File: src/rtl/maxnet_pkg.sv
// Shared types and helpers for the Maxnet channel-scan datapath.
//   state_e       : scan controller states
//   clog2()       : ceiling log2 usable in parameter expressions
//   DEFAULT_WIDTH : default channel value width
//   DEFAULT_N     : default channel count
package maxnet_pkg;

    localparam int unsigned DEFAULT_WIDTH = 32;
    localparam int unsigned DEFAULT_N     = 4;

    typedef enum logic [1:0] {
        IDLE = 2'd0,
        SCAN = 2'd1,
        DONE = 2'd2
    } state_e;

    // Smallest r with 2**r >= v (0 for v <= 1).
    function automatic int unsigned clog2(input int unsigned v);
        int unsigned r;
        r = 0;
        for (int unsigned i = 0; i < 32; i++) begin
            if ((64'd1 << i) < 64'(v)) r = i + 1;
        end
        return r;
    endfunction

endpackage

File: src/rtl/lsb_onehot_pick.sv
// Picks the lowest set bit of vec_i strictly above the one-hot floor_i.
// A zero floor_i means "no floor": the lowest set bit of vec_i is returned.
//   vec_i   [N] : candidate bit vector
//   floor_i [N] : one-hot lower bound (exclusive), or zero
//   pick_o  [N] : one-hot result, zero when nothing qualifies
//   none_o      : no qualifying bit
module lsb_onehot_pick #(
    parameter int unsigned N = 4
) (
    input  logic [N-1:0] vec_i,
    input  logic [N-1:0] floor_i,
    output logic [N-1:0] pick_o,
    output logic         none_o
);

    logic [N-1:0] above;
    logic [N-1:0] cand;

    always_comb begin
        // Bits strictly above the floor; floor-1 fills everything below it.
        above  = (floor_i == '0) ? '1 : ~(floor_i | (floor_i - N'(1)));
        cand   = vec_i & above;
        // Two's-complement trick isolates the lowest set bit.
        pick_o = cand & (~cand + N'(1));
        none_o = (cand == '0);
    end

endmodule

File: src/rtl/onehot_scan_mux.sv
// Snapshots N channel values plus an active mask, then streams the active
// channels lowest index first over valid/ready, ending with a done pulse.
//   clk, rst          : clock, synchronous active-high reset
//   start             : begin a scan (IDLE only)
//   data_in[N*WIDTH]  : flat channel vector, channel i at [i*WIDTH +: WIDTH]
//   active_mask[N]    : channels taking part in the scan
//   out_ready         : downstream accepts the current beat
//   y, y_sel, y_idx   : selected value, one-hot select, binary index
//   y_valid, y_last   : beat valid, final active channel
//   busy, done        : scan in progress, one-cycle end-of-scan pulse
//   beat_count        : beats accepted in the current or last scan
module onehot_scan_mux
    import maxnet_pkg::*;
#(
    parameter int unsigned WIDTH = DEFAULT_WIDTH,
    parameter int unsigned N     = DEFAULT_N,
    parameter int unsigned IDXW  = (clog2(N) < 1) ? 1 : clog2(N),
    parameter int unsigned CNTW  = clog2(N + 1)
) (
    input  logic               clk,
    input  logic               rst,
    input  logic               start,
    input  logic [N*WIDTH-1:0] data_in,
    input  logic [N-1:0]       active_mask,
    input  logic               out_ready,
    output logic [WIDTH-1:0]   y,
    output logic [N-1:0]       y_sel,
    output logic [IDXW-1:0]    y_idx,
    output logic               y_valid,
    output logic               y_last,
    output logic               busy,
    output logic               done,
    output logic [CNTW-1:0]    beat_count
);

    state_e             state_q;
    logic [N*WIDTH-1:0] data_q;
    logic [N-1:0]       mask_q;

    logic [N-1:0]       pick_vec;
    logic [N-1:0]       pick_floor;
    logic [N-1:0]       nxt_ptr;
    logic               pick_none;
    logic [N*WIDTH-1:0] src_data;
    logic [WIDTH-1:0]   nxt_y;
    logic [IDXW-1:0]    nxt_idx;
    logic               nxt_last;

    // y_sel doubles as the scan pointer: it is one-hot in SCAN, zero otherwise.
    always_comb begin
        pick_vec   = (state_q == IDLE) ? active_mask : mask_q;
        pick_floor = (state_q == IDLE) ? '0 : y_sel;
        src_data   = (state_q == IDLE) ? data_in : data_q;
        nxt_y      = '0;
        nxt_idx    = '0;
        for (int unsigned i = 0; i < N; i++) begin
            if (nxt_ptr[i]) begin
                nxt_y   = src_data[i*WIDTH +: WIDTH];
                nxt_idx = IDXW'(i);
            end
        end
        // Next beat is last when no mask bit sits above the next pointer.
        nxt_last = ~|(pick_vec & ~(nxt_ptr | (nxt_ptr - N'(1))));
    end

    lsb_onehot_pick #(
        .N (N)
    ) u_pick (
        .vec_i   (pick_vec),
        .floor_i (pick_floor),
        .pick_o  (nxt_ptr),
        .none_o  (pick_none)
    );

    // Scan controller with registered outputs.
    always_ff @(posedge clk) begin
        if (rst) begin
            state_q    <= IDLE;
            data_q     <= '0;
            mask_q     <= '0;
            y          <= '0;
            y_sel      <= '0;
            y_idx      <= '0;
            y_valid    <= 1'b0;
            y_last     <= 1'b0;
            busy       <= 1'b0;
            done       <= 1'b0;
            beat_count <= '0;
        end else begin
            case (state_q)
                IDLE: begin
                    if (start) begin
                        data_q     <= data_in;
                        mask_q     <= active_mask;
                        beat_count <= '0;
                        if (pick_none) begin
                            state_q <= DONE;
                            done    <= 1'b1;
                        end else begin
                            state_q <= SCAN;
                            busy    <= 1'b1;
                            y_valid <= 1'b1;
                            y_sel   <= nxt_ptr;
                            y_idx   <= nxt_idx;
                            y       <= nxt_y;
                            y_last  <= nxt_last;
                        end
                    end
                end
                SCAN: begin
                    if (y_valid && out_ready) begin
                        beat_count <= beat_count + CNTW'(1);
                        if (y_last) begin
                            state_q <= DONE;
                            done    <= 1'b1;
                            busy    <= 1'b0;
                            y_valid <= 1'b0;
                            y_sel   <= '0;
                            y_idx   <= '0;
                            y       <= '0;
                            y_last  <= 1'b0;
                        end else begin
                            y_sel  <= nxt_ptr;
                            y_idx  <= nxt_idx;
                            y      <= nxt_y;
                            y_last <= nxt_last;
                        end
                    end
                end
                DONE: begin
                    done    <= 1'b0;
                    state_q <= IDLE;
                end
                default: begin
                    state_q <= IDLE;
                end
            endcase
        end
    end

endmodule

File: config.mk
export PLATFORM = ihp-sg13g2
export DESIGN_NAME = onehot_scan_mux
export DESIGN_NICKNAME = d
export VERILOG_FILES = /design/src/rtl/maxnet_pkg.sv /design/src/rtl/lsb_onehot_pick.sv /design/src/rtl/onehot_scan_mux.sv
export SDC_FILE = /design/constraint.sdc
export NUM_CORES = 1
export LEC_CHECK = 0
export BUFFER_PORTS_ARGS = -buffer_cell sg13g2_buf_2
export CAP_MARGIN = 20
export CORE_MARGIN = 22
export CORE_UTILIZATION = 40
export DETAILED_ROUTE_END_ITERATION = 12
export GPL_TIMING_DRIVEN = 1
export REMOVE_ABC_BUFFERS = 1
export SLEW_MARGIN = 10
export SYNTH_ARGS = -nofsm -noshare
export SYNTH_HDL_FRONTEND = slang
export SYNTH_SLANG_ARGS = --single-unit
export TNS_END_PERCENT = 100
File: constraint.sdc
create_clock -name clk -period 1.35 [get_ports clk]
set_clock_uncertainty 0.05 [all_clocks]
set_input_delay 0 -clock clk [delete_from_list [all_inputs] [get_ports clk]]
set_output_delay 0 -clock clk [all_outputs]
set_load 0.005 [all_outputs]
==> out/results.md, run 1 <==
| Result | This run |
|---|---|
| Detail Route Antenna Nets | 0 |
| Post-synthesis compound-gate area fraction | 18.6% |
| Simple-Gate Fraction of Synth Area | 22.1% |
| Register clock-pin slew on the reported worst setup and hold paths | 30 ps |
| Nature of the critical path startpoint | flip-flop |
| Wire length of the first global-routing pass | 80000 um |
| Uppermost signal routing layer after detailed routing | Metal5 |
| Final worst path period share | 107% |
| Upper clock frequency limit | 0.689 GHz |
| Clock Power Share | 33.0% |
| Count of pins on the block boundary | 181 |
| Number of failing hold endpoints at the final stage | 0 |
| Type of the setup path with the least slack | flip-flop to flip-flop |
| Remaining design rule violation count | 0 |
| WL per Instance | 27.3 um |
| Worst-Margin Slew | 419 ps |
| Count of synthesis-stage warnings from yosys | 1 |
| Via count of the first global-routing pass | 11400 |
| Number of distinct standard cells referenced by the synthesized netlist | 33 |
| Most common library cell in the layout ignoring fill and taps | sg13g2_nand2_1 |
| Post-Synthesis Mean Instance Area | 15.9 um2 |
| Clock sink total | 178 |
| Power density over cell area | 574 nW/um2 |
| Run status | finished, violations left |
| Core Box Area | 48200 um2 |
| Diode count | 0 |
| Area of all sequential standard cells | 8730 um2 |
| Dominant combinational cell family by area after synthesis | simple AND/OR/NAND/NOR gates |
| Final routed wirelength across all metal layers | 52300 um |
| Area taken by multi-input logic gates | 8980 um2 |
| Metal2 wire length | 27200 um |
| Type of the worst min-delay path | input pin to flip-flop |
| Metal4 routed WL | 1800 um |
| Logic gate share of total power | 18.7% |
| CTS HTree Levels | 5 |
| Global-route usage over all layers | 9.87% |
| Tap cell instance count | 0 |
| Multiplexer area fraction after synthesis | 5.43% |
| Setup Total Neg Slack | -2040 ps |
| Part of the power in registers | 48.4% |
| Final critical-path setup slack | -101 ps |
| Slack of the worst reg-to-reg path | -100 ps |
| Post-route standard cell area excluding fillers | 28200 um2 |
| # Max-Cap Violations | 0 |
| Switching component of the power | 3.35 mW |
| Initial Util | 40.2% |
| Worst path arrival time | 1660 ps |
| Horizontal extent of the die | 264 um |
| Total of flip-flops plus latches after synthesis | 178 |
| Endpoint class of the critical path | flip-flop |
| Setup repair after global routing missed its margin | true |
| Total cell area at the placement stage | 23500 um2 |
| Largest net degree at the start of global routing | 17 |
| Proportion of layout cells with a drive suffix above 1 | 21.5% |
| Routability-driven placement congestion ratio | 0.525 |
| Leakage Power | 1480 nW |
| Sw frac | 20.7% |
| Clk Latency, worst-skew pair | 380 ps |
| Syn Inst Count | 1222 |
| Fin Hold WS | 40.1 ps |
| Total Die Area | 69700 um2 |
| Root Buffer | sg13g2_buf_8 |
| Number of vias after detailed routing | 10900 |
| Min Clock Period, post-route | 1450 ps |
| Remaining Overflow, GRT | 0 |
| Layout overhead on the synthesized area | 45.6% |
| Commonest cells after routing, fill and taps aside | sg13g2_nand2_1 (309), sg13g2_buf_2 (229), sg13g2_tiehi (178) |
| Fraction of the yosys area taken by sequential cells | 45.0% |
| Clock buffers created by TritonCTS | 49 |
| Total Metal3 wirelength after detailed routing | 23300 um |
| Chip height | 264 um |
| Number of nets in the final layout | 2036 |
| Detailed Routing Iterations Pass 1 | 4 |
| Vias per Instance | 5.70 |
| Critical-path maximum fanout | 7 |
| Post-detail-place hpwl | 40200 um |
| Final setup violation count | 40 |
| Relative slew margins | 83.3% |
| Post-synthesis cell area | 19400 um2 |
| Cell internal power dissipation | 12.8 mW |
| Number of antenna violations at the first check in global routing | 0 |
| Clock tree from TritonCTS | done |
| Final Max Tran Viols | 0 |
| Required time of the critical path | 1560 ps |
| Number of I/O port buffers | 180 |
| Violations in the final reports | fanout limit, setup timing |
| Synthesized-area fraction occupied by xor and xnor cells | 0% |
| Max IR drop VDD | 15300 uV |
| Final core utilization | 58.5% |
| Buffer depth of the longest clock path | 3 |
| Fill cell count | 2558 |
| Row count | 58 |
| Flip-flop cell with the highest count after synthesis | sg13g2_dfrbpq_1 |
| 1st-iter DRT viols | 606 |
| Number of max-fanout violations in the final report | 1 |
==> worst paths after layout <==
check,startpoint,endpoint,depth (start not counted)
setup / recovery,state_q[0],y[26],10
hold / removal,active_mask[0],mask_q[0],4
setup reg to reg,state_q[0],y[26],10
hold reg to reg,y_idx[0],y_idx[0],2
==> flip-flops by register name, summed over array words and instances (netlist names) <==
register,cells
y,32
y_last,1
y_idx,2
data_q,128
beat_count,3
done,1
mask_q,4
state_q,2
y_sel,4
busy,1
==> power by group through the flow <==
stage | clock network (mW) | logic [mW] | registers (mW)
2_1_floorplan | 0 | 1.24 | 7.85
3_3_place_gp | 0 | 2.49 | 7.89
3_5_place_dp | 0 | 2.52 | 7.90
4_1_cts | 5.38 | 2.95 | 7.83
5_1_grt | 5.61 | 3.27 | 7.86
6_report | 5.34 | 3.02 | 7.83
==> per-layer routing <==
metal   vias to the layer above  track usage (%)
Metal1                     5620                -
Metal5                        -                0
Metal3                      260             16.0
Metal4                        4            0.257
Metal2                     5019             24.1
==> cell type report <==
| type | count | area share, % |
|---|---|---|
| Clock buffer | 49 | 5.33 |
| Clock inverter | 14 | 0.270 |
| Inverter | 12 | 0.245 |
| Multi-Input combinational cell | 898 | 31.9 |
| Sequential cell | 178 | 31.0 |
| Tie cell | 178 | 4.58 |
| Timing Repair Buffer | 583 | 26.8 |
==> per-stage QoR <==
step,setup slack [ps],instances,power [mW]
2_1_floorplan,-2680,1266,9.09
3_3_place_gp,-73.7,1682,10.4
3_5_place_dp,-99.8,1682,10.4
4_1_cts,-72.3,1899,16.2
5_1_grt,-175,1912,16.7
6_report,-101,1912,16.2
==> kinds of logic (layout without fill, tap and decap cells) <==
| kind of cell | count (synthesis) | in the layout |
|---|---|---|
| AOI/OAI and AO/OA | 336 | 336 |
| other | 1 | 178 |
| buffers and inverters | 145 | 658 |
| DFF | 178 | 178 |
| muxes | 58 | 58 |
| and+or+nand+nor | 504 | 504 |
==> repair_timing <==
action / 4_1_cts / 5_1_grt
endpoints found under the setup margin: 38 / 61
hold buffers: 134 / 0
setup buffers: 21 / 13
resized for setup: 54 / 25
pin swaps: 36 / 29
endpoints found under the hold margin: 165 / 0
gates cloned: 0 / 0
==> worst max-delay path, cell delays in order, from the launching register on <==
cell and delay (ps):
sg13g2_dfrbpq_2 200, sg13g2_buf_1 90, sg13g2_buf_8 80, sg13g2_nor2_2 100
sg13g2_buf_8 120, sg13g2_and2_2 140, sg13g2_buf_8 100, sg13g2_buf_1 80
sg13g2_o21ai_1 70, sg13g2_a221oi_1 170, sg13g2_or3_1 120
==> Yosys cell counts, drive strengths merged, types with 8 or more instances <==
master,number,area share [%]
nor2,14,0.56
nand2b,8,0.43
and2,30,1.4
nor2b,14,0.66
nand2,312,12
nor3,11,0.52
dfrbpq,178,45
o21ai,40,1.9
a221oi,68,5.1
mux2,58,5.4
inv,12,0.34
nand3,35,1.6
a22oi,23,1.3
or3,25,1.6
buf,133,8.5
nand3b,40,2.6
a21oi,183,8.9
a21o,22,1.4
No activity file was read; power rests on OpenSTA's default activity.
==> inputs of run 2 (changes only) <==
- SLEW_MARGIN: 10 -> unset
- clock period: 1.35 -> 1.34 ns (I/O delays scaled with it)
==> run 2 against run 1 <==
  * The flow still finishes with violations (fanout limit, setup timing)
  * Combinational power increased by 4%
  * Setup slack got worse by 8.1 ps
  * Final area increased by 1.7%
  * Final cell count increased by 0.73%
  * Via count increased by 3.0%
  * Register-to-register slack about the same
  * Global-route usage increased by 0.13 points
  * Die area unchanged
  * Non-clock buffer count increased by 14
  * Largest cell class unchanged
==> out/results.md, run 2 (same netlist as run 1, synthesis figures left out) <==
| Result | This run | Change |
|---|---|---|
| Run status | finished, violations left | unchanged |
| Violations in the final reports | fanout limit, setup timing | unchanged |
| Number of nets in the final layout | 2050 | was 2036 |
| Number of failing hold endpoints at the final stage | 0 | unchanged |
| Leakage Power | 1460 nW | was 1480 nW |
| Horizontal extent of the die | 264 um | unchanged |
| Remaining Overflow, GRT | 0 | unchanged |
| Chip height | 264 um | unchanged |
| Total Die Area | 69700 um2 | unchanged |
| 1st-iter DRT viols | 648 | was 606 |
| Final Max Tran Viols | 0 | unchanged |
| Number of I/O port buffers | 180 | unchanged |
| Worst slack at placement | -152 ps | was -99.8 ps |
| Initial Util | 40.2% | unchanged |
| Uppermost signal routing layer after detailed routing | Metal5 | unchanged |
| Part of the power in registers | 48.0% | was 48.4% |
| Global-route usage over all layers | 10.0% | was 9.87% |
| Relative slew margins | 82.9% | was 83.3% |
| Logic gate share of total power | 19.1% | was 18.7% |
| Worst path arrival time | 1660 ps | about the same |
| # Max-Cap Violations | 0 | unchanged |
| Type of the setup path with the least slack | flip-flop to flip-flop | unchanged |
| Root Buffer | sg13g2_buf_8 | unchanged |
| Switching component of the power | 3.43 mW | was 3.35 mW |
| Power density over cell area | 573 nW/um2 | was 574 nW/um2 |
| Buffer depth of the longest clock path | 3 | unchanged |
| Cell Count Post-Placement | 1695 | was 1682 |
| Min Clock Period, post-route | 1450 ps | about the same |
| Non-Filler Instances | 1926 | was 1912 |
| WL per Instance | 27.8 um | was 27.3 um |
| Via count of the first global-routing pass | 11400 | about the same |
| Tap cell instance count | 0 | unchanged |
| Post-detail-place hpwl | 40100 um | was 40200 um |
| Total cell area at the placement stage | 23600 um2 | was 23500 um2 |
| Overall power of the completed layout | 16.4 mW | was 16.2 mW |
| Layout overhead on the synthesized area | 48.0% | was 45.6% |
| Metal4 routed WL | 2310 um | was 1800 um |
| Routability-driven placement congestion ratio | 0.523 | was 0.525 |
| Number of vias after detailed routing | 11200 | was 10900 |
| Final critical-path setup slack | -109 ps | was -101 ps |
| Max IR drop VDD | 27700 uV | was 15300 uV |
| Proportion of layout cells with a drive suffix above 1 | 22.4% | was 21.5% |
| Final worst path period share | 108% | was 107% |
| Diode count | 0 | unchanged |
| Endpoint class of the critical path | flip-flop | unchanged |
| Core Box Area | 48200 um2 | unchanged |
| Detail Route Antenna Nets | 0 | unchanged |
| Remaining design rule violation count | 0 | unchanged |
| Post-route standard cell area excluding fillers | 28700 um2 | was 28200 um2 |
| Required time of the critical path | 1550 ps | was 1560 ps |
| Final setup violation count | 34 | was 40 |
| Row count | 58 | unchanged |
| Setup repair after global routing missed its margin | true | unchanged |
| Register with the most flip-flops | data_q | unchanged |
| Vias per Instance | 5.83 | was 5.70 |
| Most common library cell in the layout ignoring fill and taps | sg13g2_nand2_1 | unchanged |
| Count of pins on the block boundary | 181 | unchanged |
| Register clock-pin slew on the reported worst setup and hold paths | 30 ps | about the same |
| Clock tree from TritonCTS | done | unchanged |
| Clk Latency, worst-skew pair | 380 ps | about the same |
| Registers with the highest flip-flop counts | data_q: 128 flops, y: 32 flops | unchanged |
| Clock buffers created by TritonCTS | 49 | unchanged |
| Metal2 wire length | 27700 um | was 27200 um |
| Type of the worst min-delay path | input pin to flip-flop | unchanged |
| Nature of the critical path startpoint | flip-flop | unchanged |
| Worst-Margin Slew | 428 ps | was 419 ps |
| Flip-flop count of the largest register, all copies and words added | 128 | unchanged |
| Clock sink total | 178 | unchanged |
| Largest net degree at the start of global routing | 17 | unchanged |
| Number of antenna violations at the first check in global routing | 0 | unchanged |
| Number of max-fanout violations in the final report | 1 | unchanged |
| Cell internal power dissipation | 13.0 mW | was 12.8 mW |
| Final core utilization | 59.5% | was 58.5% |
| Final routed wirelength across all metal layers | 53600 um | was 52300 um |
| Clock Power Share | 32.9% | was 33.0% |
| Commonest cells after routing, fill and taps aside | sg13g2_nand2_1 (302), sg13g2_buf_2 (230), sg13g2_tiehi (178) | was sg13g2_nand2_1 (309), sg13g2_buf_2 (229), sg13g2_tiehi (178) |
| Upper clock frequency limit | 0.690 GHz | was 0.689 GHz |
| Sw frac | 20.9% | was 20.7% |
| Critical-path maximum fanout | 8 | was 7 |
| CTS HTree Levels | 5 | unchanged |
| Total Metal3 wirelength after detailed routing | 23600 um | was 23300 um |
| Detailed Routing Iterations Pass 1 | 4 | unchanged |
| Wire length of the first global-routing pass | 80400 um | was 80000 um |
## run 2: final timing paths
kind	startpoint	to	slack [ps]	cells after the start
min	rst	data_q[47]	30	4
min reg2reg	y_idx[0]	y_idx[0]	230	2
max reg2reg	state_q[0]	y[29]	-110	8
max	state_q[0]	y[29]	-110	8
## run 2: layout make-up
class,instances,area (um2)
fill,2536,19500
multi-input combinational,898,9030
sequential,178,8720
timing repair buffer,597,7980
clock buffer,49,1500
tie,178,1290
clock inverter,14,76.2
inverter,12,67.1
## run 2: worst max-delay path, stage by stage (launching register included)
cell and delay [ps]:
sg13g2_dfrbpq_2 230, sg13g2_nand3_1 110, sg13g2_a221oi_1 260, sg13g2_nand2_2 120
sg13g2_buf_1 90, sg13g2_buf_2 90, sg13g2_buf_4 110, sg13g2_nor3_1 140
sg13g2_or3_1 130
## run 2: metal layers
| layer | global-route usage [%] | vias to the layer above |
|---|---|---|
| Metal1 | - | 5649 |
| Metal3 | 16.0 | 375 |
| Metal5 | 0 | - |
| Metal2 | 24.7 | 5195 |
| Metal4 | 0.282 | 6 |
## run 2: power by group through the flow
| stage | clock, mW | sequential [mW] | combinational [mW] |
|---|---|---|---|
| global route | 5.68 | 7.91 | 3.39 |
| finish | 5.40 | 7.89 | 3.14 |
| CTS | 5.43 | 7.89 | 3.04 |
| global placement | 0 | 7.94 | 2.51 |
| detailed placement | 0 | 7.95 | 2.54 |
| floorplan | 0 | 7.91 | 1.25 |
## run 2: repair_timing
item,4_1_cts,5_1_grt
gates resized for setup,76,42
endpoints found under the setup margin,39,147
setup buffers,25,10
pin swaps,58,34
endpoints found under the hold margin,169,0
hold buffers,135,0
## run 2: stage by stage
stage / setup TNS [ps] / hold slack, ps
6_report: -1610 / 25.4
5_1_grt: -4850 / 24.4
4_1_cts: -1240 / 14.4
3_5_place_dp: -3110 / 131
3_3_place_gp: -2000 / 128
2_1_floorplan: -400760 / 2.72
==> inputs of run 3 (changes only) <==
- CORE_ASPECT_RATIO: unset -> 0.7
- SLEW_MARGIN: unset -> 5
==> run 3 against run 2 <==
  * The flow still finishes with violations (fanout limit, setup timing)
  * Worst hold slack improved by 52 ps
  * Sequential cell count is the same
  * Non-clock buffer count grew 2
  * Final area fell by 1.0%
  * Clock-buffer cell count unchanged
  * Via count decreased by 3.3%
  * First-iteration DRC count down 31%
==> out/results.md, run 3 (same netlist as run 1, synthesis figures left out) <==
| Result | This run | Change |
|---|---|---|
| Total Die Area | 70000 um2 | was 69700 um2 |
| Worst hold path startpoint | rst | unchanged |
| Buffer depth of the longest clock path | 3 | unchanged |
| Logic gate share of total power | 18.8% | was 19.1% |
| Relative slew margins | 84.2% | was 82.9% |
| Chip height | 228 um | was 264 um |
| # Max-Cap Violations | 0 | unchanged |
| Endpoint class of the critical path | flip-flop | unchanged |
| Final routed wirelength across all metal layers | 54100 um | was 53600 um |
| Detailed Routing Iterations Pass 1 | 4 | unchanged |
| Type of the worst min-delay path | input pin to flip-flop | unchanged |
| Post-detail-place hpwl | 41900 um | was 40100 um |
| Register clock-pin slew on the reported worst setup and hold paths | 30 ps | about the same |
| Horizontal extent of the die | 307 um | was 264 um |
| Largest net degree at the start of global routing | 17 | unchanged |
| Worst Reg2Reg Path Length in Cells | 9 | was 8 |
| Registers with the highest flip-flop counts | data_q: 128 flops, y: 32 flops | unchanged |
| Detail Route Antenna Nets | 0 | unchanged |
| Run status | finished, violations left | unchanged |
| Overall power of the completed layout | 16.4 mW | about the same |
| Flip-flop count of the largest register, all copies and words added | 128 | unchanged |
| Global-route usage over all layers | 10.1% | was 10.0% |
| Cell internal power dissipation | 12.9 mW | was 13.0 mW |
| Required time of the critical path | 1550 ps | about the same |
| Remaining design rule violation count | 0 | unchanged |
| Final setup violation count | 32 | was 34 |
| Number of antenna violations at the first check in global routing | 0 | unchanged |
| Vias per Instance | 5.63 | was 5.83 |
| CTS HTree Levels | 5 | unchanged |
| Diode count | 0 | unchanged |
| Upper clock frequency limit | 0.705 GHz | was 0.690 GHz |
| Switching component of the power | 3.48 mW | was 3.43 mW |
| Type of the setup path with the least slack | flip-flop to flip-flop | unchanged |
| Final critical-path setup slack | -78.7 ps | was -109 ps |
| Clock Power Share | 33.1% | was 32.9% |
| Number of nets in the final layout | 2052 | was 2050 |
| Setup repair after global routing missed its margin | true | unchanged |
| Worst R2R End | y[21] | was y[29] |
| Core Box Area | 47600 um2 | was 48200 um2 |
| Routability-driven placement congestion ratio | 0.553 | was 0.523 |
| Number of failing hold endpoints at the final stage | 0 | unchanged |
| Part of the power in registers | 48.1% | was 48.0% |
| Remaining Overflow, GRT | 0 | unchanged |
| Worst path arrival time | 1630 ps | was 1660 ps |
| Root Buffer | sg13g2_buf_8 | unchanged |
| Clock tree from TritonCTS | done | unchanged |
| Most common library cell in the layout ignoring fill and taps | sg13g2_nand2_1 | unchanged |
| Worst Hold Depth | 5 | was 4 |
| Max IR drop VDD | 14400 uV | was 27700 uV |
| Count of pins on the block boundary | 181 | unchanged |
| Setup Total Neg Slack | -1290 ps | was -1610 ps |
| 1st-iter DRT viols | 448 | was 648 |
| Clock buffers created by TritonCTS | 49 | unchanged |
| Min Clock Period, post-route | 1420 ps | was 1450 ps |
| Power density over cell area | 579 nW/um2 | was 573 nW/um2 |
| Fill cell count | 2545 | was 2536 |
| Initial Util | 40.7% | was 40.2% |
| Tap cell instance count | 0 | unchanged |
| Hold Crit Endpoint | y[24] | was data_q[47] |
| Area taken by multi-input logic gates | 9020 um2 | was 9030 um2 |
| WL per Instance | 28.1 um | was 27.8 um |
| Worst-Margin Slew | 395 ps | was 428 ps |
| Wire length of the first global-routing pass | 81800 um | was 80400 um |
| Sw frac | 21.2% | was 20.9% |
| Final core utilization | 59.6% | was 59.5% |
| Final Max Tran Viols | 0 | unchanged |
| Nature of the critical path startpoint | flip-flop | unchanged |
| Clk Latency, worst-skew pair | 380 ps | about the same |
| Critical-path maximum fanout | 7 | was 8 |
| Clock sink total | 178 | unchanged |
| Layout overhead on the synthesized area | 46.5% | was 48.0% |
| Final worst path period share | 106% | was 108% |
| FF-to-FF Start | state_q[1] | was state_q[0] |
| Area of all sequential standard cells | 8730 um2 | was 8720 um2 |
| Number of I/O port buffers | 180 | unchanged |
| Leakage Power | 1430 nW | was 1460 nW |
| Row count | 48 | was 58 |
| Violations in the final reports | fanout limit, setup timing | unchanged |
| Proportion of layout cells with a drive suffix above 1 | 22.4% | about the same |
| Slack of the worst reg-to-reg path | -80 ps | was -110 ps |
| Register with the most flip-flops | data_q | unchanged |
| Number of vias after detailed routing | 10900 | was 11200 |
| Number of max-fanout violations in the final report | 1 | unchanged |
| Via count of the first global-routing pass | 11600 | was 11400 |
| Commonest cells after routing, fill and taps aside | sg13g2_nand2_1 (301), sg13g2_buf_2 (229), sg13g2_tiehi (178) | was sg13g2_nand2_1 (302), sg13g2_buf_2 (230), sg13g2_tiehi (178) |
==> run 3: cell types whose count changed in the layout (fill, tap and decap cells not counted), sizes merged <==
cell	previous run	this run
dlygate4sd3	135	136
buf	511	512
==> run 3: routing by layer <==
metal,share of wire [%],global-route usage (%),up-vias,routed length (um)
Metal3,49,18.1,185,26400
Metal5,0.070,0,-,38
Metal4,1.9,0.112,2,1030
Metal2,49,22.5,5012,26700
Metal1,-,-,5653,-
==> run 3: timing repair <==
action                                  CTS  global route
gates resized for setup                  31            45
hold buffers                            136             0
hold endpoints to repair                167             0
endpoints found under the setup margin  155           140
setup buffers                            17            18
pin swaps                                24            53
gates cloned                              0             0
==> run 3: power by group through the flow <==
stage               logic, mW  registers, mW  clock network, mW
CTS                      2.94           7.90               5.48
floorplan                1.25           7.91                  0
finish                   3.08           7.90               5.44
global route             3.34           7.93               5.71
detailed placement       2.61           7.96                  0
global placement         2.58           7.95                  0
==> run 3: through the flow <==
step                cell area (um2)  cells  hold slack, ps  setup WS [ps]
floorplan                     19000   1266            2.72          -2690
global placement              23800   1695             131          -77.8
detailed placement            23800   1695             132           -111
CTS                           28000   1910            52.5          -56.2
global route                  28400   1928            88.4           -149
finish                        28400   1928            77.4          -78.7
==> run 3: critical path, stage by stage, from the launching register on <==
cell,delay [ps]
sg13g2_dfrbpq_2,200
sg13g2_buf_8,80
sg13g2_inv_1,40
sg13g2_a221oi_1,240
sg13g2_buf_4,200
sg13g2_buf_8,90
sg13g2_buf_1,80
sg13g2_o21ai_1,70
sg13g2_a221oi_1,140
sg13g2_or3_1,110
==> run 3: how the worst max path moves through the flow <==
stage                     from          to
finish              state_q[1]       y[21]
global route          y_sel[0]        y[5]
CTS                 state_q[0]        y[3]
detailed placement  state_q[0]       y[16]
global placement    state_q[0]  data_q[62]
floorplan           state_q[1]        busy
==> run 3: final cells by class <==
cell class	count	area share [%]
tie	178	4.55
sequential	178	30.8
timing repair buffer	599	27.1
clock inverter	14	0.269
clock buffer	49	5.30
inverter	12	0.249
multi-input combinational	898	31.8
